$ cat config.mk
export PLATFORM = asap7
export DESIGN_NAME = example_and_gate
export DESIGN_NICKNAME = d
export VERILOG_FILES = /design/src/rtl/example_and_gate_pkg.sv /design/src/rtl/sat_counter.sv /design/src/rtl/example_and_gate.sv
export SDC_FILE = /design/constraint.sdc
export NUM_CORES = 1
export LEC_CHECK = 0
export BUFFER_PORTS_ARGS = -buffer_cell BUFx2_ASAP7_75t_R
export CAP_MARGIN = 20
export CORE_UTILIZATION = 25
export CORNER = WC
export DETAILED_ROUTE_END_ITERATION = 16
export GPL_ROUTABILITY_DRIVEN = 0
export PLACE_DENSITY = 0.51
export SLEW_MARGIN = 5
export SYNTH_ARGS = -nofsm -noshare
export SYNTH_HDL_FRONTEND = slang
export SYNTH_HIERARCHICAL = 1
export SYNTH_MINIMUM_KEEP_SIZE = 0
export SYNTH_SLANG_ARGS = --single-unit
$ cat constraint.sdc
# times in ps, capacitances in fF
create_clock -name clk -period 830 [get_ports clk]
set_input_delay 166 -clock clk [delete_from_list [all_inputs] [get_ports clk]]
set_output_delay 166 -clock clk [all_outputs]
set_load 2 [all_outputs]
$ cat src/rtl/example_and_gate_pkg.sv
// Shared defaults and helpers for the example_and_gate block and its saturating counter.
// Operand width defaults to a single-bit gate; the counter width covers long runs.
package example_and_gate_pkg;

    localparam int DEFAULT_WIDTH = 1;
    localparam int DEFAULT_CNT_W = 16;

    // Increment that refuses to wrap past the all-ones value.
    function automatic logic [63:0] sat_inc(input logic [63:0] value, input int width);
        logic [63:0] limit;
        limit = (width >= 64) ? {64{1'b1}} : ((64'd1 << width) - 64'd1);
        return (value >= limit) ? limit : value + 64'd1;
    endfunction

endpackage

$ cat src/rtl/sat_counter.sv
// Saturating up-counter: counts cycles with inc high and holds at all ones.
// The sat flag is a pure decode of the count, so it follows the register directly.
import example_and_gate_pkg::*;

module sat_counter #(
    parameter int CNT_W = DEFAULT_CNT_W
) (
    input  logic             clk,
    input  logic             rst,
    input  logic             inc,
    output logic [CNT_W-1:0] count,
    output logic             sat
);

    logic [63:0] next_wide;

    assign sat = (count == {CNT_W{1'b1}});

    always_comb begin
        next_wide = sat_inc(64'(count), CNT_W);
    end

    // Reset wins over an increment arriving at the same edge.
    always_ff @(posedge clk) begin
        if (rst) begin
            count <= '0;
        end else if (inc) begin
            count <= next_wide[CNT_W-1:0];
        end
    end

endmodule

$ cat src/rtl/example_and_gate.sv
// Bitwise AND gate with a registered copy, per-bit edge pulses and a saturating
// count of cycles in which bit 0 of the AND result was high.
import example_and_gate_pkg::*;

module example_and_gate #(
    parameter int WIDTH = DEFAULT_WIDTH,
    parameter int CNT_W = DEFAULT_CNT_W
) (
    input  logic             clk,
    input  logic             rst,
    input  logic [WIDTH-1:0] input_1,
    input  logic [WIDTH-1:0] input_2,
    output logic [WIDTH-1:0] output_1,
    output logic [WIDTH-1:0] output_q,
    output logic [WIDTH-1:0] rise_pulse,
    output logic [WIDTH-1:0] fall_pulse,
    output logic [CNT_W-1:0] true_count,
    output logic             count_sat
);

    assign output_1 = input_1 & input_2;

    // Edges are judged against the registered copy, so clearing output_q on reset
    // both drops any pending pulse and makes the first post-reset 1 look like a rise.
    always_ff @(posedge clk) begin
        if (rst) begin
            output_q   <= '0;
            rise_pulse <= '0;
            fall_pulse <= '0;
        end else begin
            output_q   <= output_1;
            rise_pulse <= output_1 & ~output_q;
            fall_pulse <= ~output_1 & output_q;
        end
    end

    sat_counter #(
        .CNT_W(CNT_W)
    ) u_true_counter (
        .clk  (clk),
        .rst  (rst),
        .inc  (output_1[0]),
        .count(true_count),
        .sat  (count_sat)
    );

endmodule

==> results of run 1 <==
power breakdown:
group	switching, mW	leakage [nW]	internal [mW]
clock	0.00666	3.77	0.00383
combinational	0.00153	186	0.00102
sequential	0.000192	48.3	0.0214
total	0.00839	239	0.0263
worst max-delay path: stages (launching register included):
cell and delay (ps):
DFFHQNx1 112, OR4x2 94, OR3x2 72, NOR2x1 19, BUFx2 34
cell usage in the layout (no fill, tap or decap), drive strengths merged, types with 4 or more instances in the layout:
master / synthesis / routed
AND3: 5 / 5
AO21: 5 / 5
AOI21: 8 / 8
BUF: 5 / 28
DFFHQN: 19 / 19
INV: 23 / 23
NOR2: 7 / 7
OAI21: 4 / 4
OR2: 5 / 5
OR3: 9 / 9
OR4: 6 / 6
XNOR2: 7 / 7
area by class of cell:
cell class	count	area share
Clock buffer	4	0.0153
Inverter	23	0.0526
Multi-Input combinational cell	77	0.462
Sequential cell	19	0.290
Tap cell	58	0.0885
Timing Repair Buffer	24	0.0915
final timing paths:
path	start	endpoint	slack (ps)	depth (start not counted)
setup reg to reg	u_true_counter/count[8]$_SDFFE_PP0P_	u_true_counter/count[13]$_SDFFE_PP0P_	427	4
setup / recovery	u_true_counter/count[8]$_SDFFE_PP0P_	count_sat	263	4
hold / removal	output_q$_SDFF_PP0_	fall_pulse$_SDFF_PP0_	86	1
hold reg to reg	output_q$_SDFF_PP0_	fall_pulse$_SDFF_PP0_	86	1
registers in the layout, indices dropped and copies added, names as in the netlist:
name and cells:
fall_pulse 1, u_true_counter/count 16, output_q 1, rise_pulse 1
per-stage QoR:
| step | hold slack [ps] | total power [mW] | util | cell area [um2] | setup WS (ps) |
|---|---|---|---|---|---|
| after floorplan | 80.6 | 0.0248 | - | 15.9 | 368 |
| after global placement | 83.5 | 0.0254 | 0.303 | 18.8 | 353 |
| after detailed placement | 86.5 | 0.0254 | 0.303 | 18.8 | 349 |
| after CTS | 86.3 | 0.0351 | 0.308 | 19.1 | 261 |
| after global routing | 90.3 | 0.0358 | 0.308 | 19.1 | 251 |
| final | 85.5 | 0.0349 | 0.308 | 19.1 | 263 |
cell families after synthesis:
logic type,after synthesis
xor+xnor,7
compound gates,26
buf+inv,28
simple gates,44
flops,19
per-layer routing:
layer	part of all wire	up-vias	global-route usage
M7	0	-	0
M6	0	0	0
M5	0.041	0	0.0167
M4	0.053	14	0.0107
M3	0.49	43	0.0821
M2	0.41	588	0.0896
M1	-	464	-
==> results.yml, run 1 <==
critical_path:
  cp_max_fo: 6
  start_kind: "flop"
  timing.setup.critical_path_class: "reg -> out"
  cp-end-kind: "output port"
  worstPathArrival_ps: 401
  required_ps: 664
synth:
  synth-compound-area-share: 0.205
  synth-seq-cells: 19
  synth.top_cell.area_share: 0.349
  synthTopCellsByArea: "DFFHQNx1, XNOR2x2, INVx1"
  ys_warn_count: 33
  synth_fa_ha_area_frac: 0
  synth_async_sr_flop_share: 0
  yosys.area_share.xor_xnor: 0.0708
  yosys.area.top_type: "DFFHQNx1"
  syn_avg_cell_area_um2: 0.128
  synth_common_cells: "INVx1, DFFHQNx1, AOI21x1, OR3x1"
  ys.flop_type: "DFFHQNx1"
  ys_types: 29
  synth_comb_area_leader: "simple AND/OR/NAND/NOR gates"
  syn-instance-count: 124
  syn_nets: 128
  synth_seq_area_share: 0.349
  syn_area_um2: 15.9
  synth.most_common_cell: "INVx1"
  synthSimpleGateAreaFrac: 0.281
cts:
  cts_setup_buffers: 0
  cts_tree: "built"
  clockBufferDepth: 2
  postCtsHoldBufs: 0
  cts_resized: 0
  cts-root-buf: "BUFx2"
  cts_buffers: 3
  cts_max_level: 1
  clkSinkCount: 19
  cts.clk_slew.worst_paths_ps: 53
  clk-insertion-delay-late_ps: 68
timing:
  grt_setup_unrepaired: "false"
  hold_viol: 0
  setup_viol_count_final: 0
  slew_headroom: 0.598
  fmax_mhz: 1770
  fin_skew_ps: 6.45
  min_period_over_period: 0.683
  drv_slew: 0
  setup_tns_ps: 0
  worst_slew_pin_slew_ps: 129
  period_needed_ps: 567
die:
  rows: 29
  die_w_um: 9.97
  fp.dieArea_um2: 99.3
  fp.dieH_um: 9.97
  initial_core_util: 0.255
  num_io_pins: 25
  core_area_um2: 62.2
placement:
  io_buffers: 24
  post-dp-hpwl_um: 250
  dp.cells: 201
route:
  ant_nets: 0
  via_per_inst: 5.41
  initialDrtViolationCount: 22
  wl_m3_um: 156
  drt_wl_total_um: 319
  drc_errors: 0
  drt-m2-wl_um: 132
  vias: 1109
  m4_length_um: 17
  routedWlPerCell_um: 1.56
  drtPass1Iterations: 2
grt:
  grt_pass1_wl_um: 515
  grt_start_max_net_pins: 15
  grt_usage: 0.0410
  first_global_vias: 1090
  gr-total-overflow: 0
run_status:
  status: "complete, no violations"
final_layout:
  fin_cells: 205
  n_antenna_cell: 0
  fill_cells: 306
  seqCellArea_um2: 5.54
  drive_gt1_frac: 0.395
  syn_to_final_growth_pct: 20.5
  fin_nets: 152
  multi_input_area_um2: 8.84
job:
  maxCapViolCount: 0
power:
  p_leak_nw: 239
  p_per_area_mw_per_mm2: 1830
  irDropWorstVdd_v: 0.000392
min_path:
  min_path_type: "reg -> reg"
(Power assumes the default switching activity.)
==> run 2: changes to the inputs <==
--- a/config.mk
+++ b/config.mk
@@ -5,13 +5,14 @@
 export SDC_FILE = /design/constraint.sdc
 export NUM_CORES = 1
 export LEC_CHECK = 0
+export ABC_AREA = 1
 export BUFFER_PORTS_ARGS = -buffer_cell BUFx2_ASAP7_75t_R
 export CAP_MARGIN = 20
 export CORE_UTILIZATION = 25
 export CORNER = WC
 export DETAILED_ROUTE_END_ITERATION = 16
 export GPL_ROUTABILITY_DRIVEN = 0
-export PLACE_DENSITY = 0.51
+export PLACE_DENSITY = 0.52
 export SLEW_MARGIN = 5
 export SYNTH_ARGS = -nofsm -noshare
 export SYNTH_HDL_FRONTEND = slang
==> constraint.sdc (replaced) <==
# times in ps, capacitances in fF
create_clock -name clk -period 500 [get_ports clk]
set_input_delay 100 -clock clk [delete_from_list [all_inputs] [get_ports clk]]
set_output_delay 100 -clock clk [all_outputs]
set_load 2 [all_outputs]
==> results.yml, run 2 <==
critical_path:
  r2r-start: "u_true_counter/count[2]$_SDFFE_PP0P_"
  critical_path.startpoint: "u_true_counter/count[0]$_SDFFE_PP0P_"
  timing.setup.critical_path_class: "reg -> out"
  r2r_slack_ps: 129
  cp_max_fo: 3
  worstPathArrival_ps: 381
  endpoint: "count_sat"
  reg2reg_depth: 8
  start_kind: "flop"
  r2r_end: "u_true_counter/count[13]$_SDFFE_PP0P_"
  required_ps: 400
  cp-end-kind: "output port"
timing:
  worst_slew_pin_slew_ps: 122
  drv_slew: 0
  period_needed_ps: 481
  setup_tns_ps: 0
  setup_viol_count_final: 0
  fin_skew_ps: 5.83
  fmax_mhz: 2080
  min_period_over_period: 0.961
  grt_setup_unrepaired: "false"
  hold_viol: 0
  slew_headroom: 0.618
synth:
  synthTopCellsByArea: "DFFHQNx1, NOR2x1, XOR2x2"
  ys.flop_type: "DFFHQNx1"
  syn-instance-count: 140
  synth.most_common_cell: "NOR2x1"
  ys_warn_count: 33
  yosys.area.top_type: "DFFHQNx1"
  syn_area_um2: 18.3
  syn_nets: 144
  syn_avg_cell_area_um2: 0.130
  synth_seq_area_share: 0.303
  synth_common_cells: "NOR2x1, DFFHQNx1, INVx1, OA21x2, AOI21x1"
  synth.top_cell.area_share: 0.303
  ys_types: 25
  synth-seq-cells: 19
  synth_async_sr_flop_share: 0
final_layout:
  layout_commonest_cell: "BUFx2"
  n_antenna_cell: 0
  layout_common_cells: "BUFx2, NOR2x1, INVx1, DFFHQNx1, OA21x2"
  largest_reg_flops: 16
  finish.instance_area_um2: 22.6
  fin_nets: 181
  fin_cells: 238
  final_util: 0.319
  drive_gt1_frac: 0.460
  syn_to_final_growth_pct: 23.8
  regMostFlops: "u_true_counter/count"
  fill_cells: 368
die:
  initial_core_util: 0.257
  rows: 31
  num_io_pins: 25
  core_area_um2: 71.0
  fp.dieH_um: 10.5
  fp.dieArea_um2: 111
  die_w_um: 10.5
grt:
  gr-total-overflow: 0
  grt_start_max_net_pins: 12
  grt_usage: 0.0387
  first_global_vias: 1149
  grt_pass1_wl_um: 530
placement:
  post-dp-hpwl_um: 271
  placed_area_um2: 21.7
  io_buffers: 24
  dp.cells: 226
cts:
  cts-root-buf: "BUFx2"
  clk-insertion-delay-late_ps: 68
  postCtsHoldBufs: 0
  clockBufferDepth: 2
  cts_tree: "built"
  cts_buffers: 3
  cts_resized: 0
  clkSinkCount: 19
  cts.clk_slew.worst_paths_ps: 51
  cts_max_level: 1
route:
  drc_errors: 0
  drtPass1Iterations: 3
  routedWlPerCell_um: 1.42
  via_per_inst: 5.08
  initialDrtViolationCount: 15
  drt_wl_total_um: 337
  ant_nets: 0
  vias: 1208
min_path:
  min_path_type: "in -> reg"
job:
  maxCapViolCount: 0
run_status:
  status: "complete, no violations"
power:
  p_leak_nw: 276
  irDropWorstVdd_v: 0.000672
  p_per_area_mw_per_mm2: 2560
  power_uw: 57.8
==> run 2: cell types whose count changed after synthesis, moves of 6 or more <==
| cell | before | now |
|---|---|---|
| NAND2x2 | 0 | 8 |
| NAND3x1 | 0 | 6 |
| NOR2x2 | 0 | 6 |
| XNOR2x2 | 7 | 0 |
| OA21x2 | 3 | 10 |
| XOR2x2 | 0 | 8 |
| NOR2x1 | 7 | 21 |
==> run 2: through the flow <==
stage	hold WS, ps	setup WS (ps)
6_report	52.7	19.3
3_3_place_gp	84.4	82.3
4_1_cts	49.1	0.909
2_1_floorplan	81.4	109
3_5_place_dp	84.1	83.8
5_1_grt	48.4	1.34
==> run 2: report_power, final <==
group,switching (mW),internal (mW)
logic,0.00284,0.00159
clock network,0.0107,0.00635
registers,0.000409,0.0356
total,0.0140,0.0435
==> run 2: worst max-delay path, stage by stage (launching register included) <==
cell and delay, ps:
DFFHQNx1 109, NOR2x1 47, NAND2x2 35, NOR2x2 29
NAND2x2 33, NOR2x2 22, BUFx2 37
==> run 2: layout make-up <==
type                    count  area [um2]  area share
clock buffers               4       0.292      0.0129
repair buffers             35        2.55       0.113
multi-input cells          92        11.1       0.493
well taps                  62        1.81      0.0799
inverters                  26        1.28      0.0567
flip-flops and latches     19        5.54       0.245
==> run 2: kinds of logic (layout without fill, tap and decap cells) <==
| group | count (synthesis) | count (layout) | synth area share |
|---|---|---|---|
| AOI/OAI and AO/OA | 22 | 22 | 0.136 |
| xor gates and xnor gates | 9 | 9 | 0.0798 |
| and+or+nand+nor | 61 | 61 | 0.394 |
| DFF | 19 | 19 | 0.303 |
| buffers and inverters | 29 | 65 | 0.0870 |
==> run 2: layer usage <==
| metal | up-vias | part of all wire | global-route usage | wire length, um |
|---|---|---|---|---|
| M3 | 38 | 0.47 | 0.0768 | 159 |
| M1 | 503 | - | - | - |
| M2 | 649 | 0.43 | 0.0809 | 144 |
| M7 | - | 0 | 0 | 0 |
| M4 | 18 | 0.059 | 0.0194 | 20 |
| M5 | 0 | 0.036 | 0.0110 | 12 |
| M6 | 0 | 0 | 0 | 0 |
==> run 2: worst min path at each step <==
stage / slack, ps / start / cells past startpoint / to
2_1_floorplan: 81 / u_true_counter/count[15]$_SDFFE_PP0P_ / 1 / u_true_counter/count[15]$_SDFFE_PP0P_
3_3_place_gp: 84 / u_true_counter/count[15]$_SDFFE_PP0P_ / 1 / u_true_counter/count[15]$_SDFFE_PP0P_
3_5_place_dp: 84 / u_true_counter/count[15]$_SDFFE_PP0P_ / 1 / u_true_counter/count[15]$_SDFFE_PP0P_
4_1_cts: 49 / input_2 / 2 / fall_pulse$_SDFF_PP0_
5_1_grt: 48 / input_1 / 2 / fall_pulse$_SDFF_PP0_
6_report: 53 / input_2 / 2 / fall_pulse$_SDFF_PP0_
==> run 2: what timing repair did <==
item                       in CTS  in global routing
setup endpoints to repair       0                  1
setup buffers                   0                  8
hold endpoints to repair        0                  0
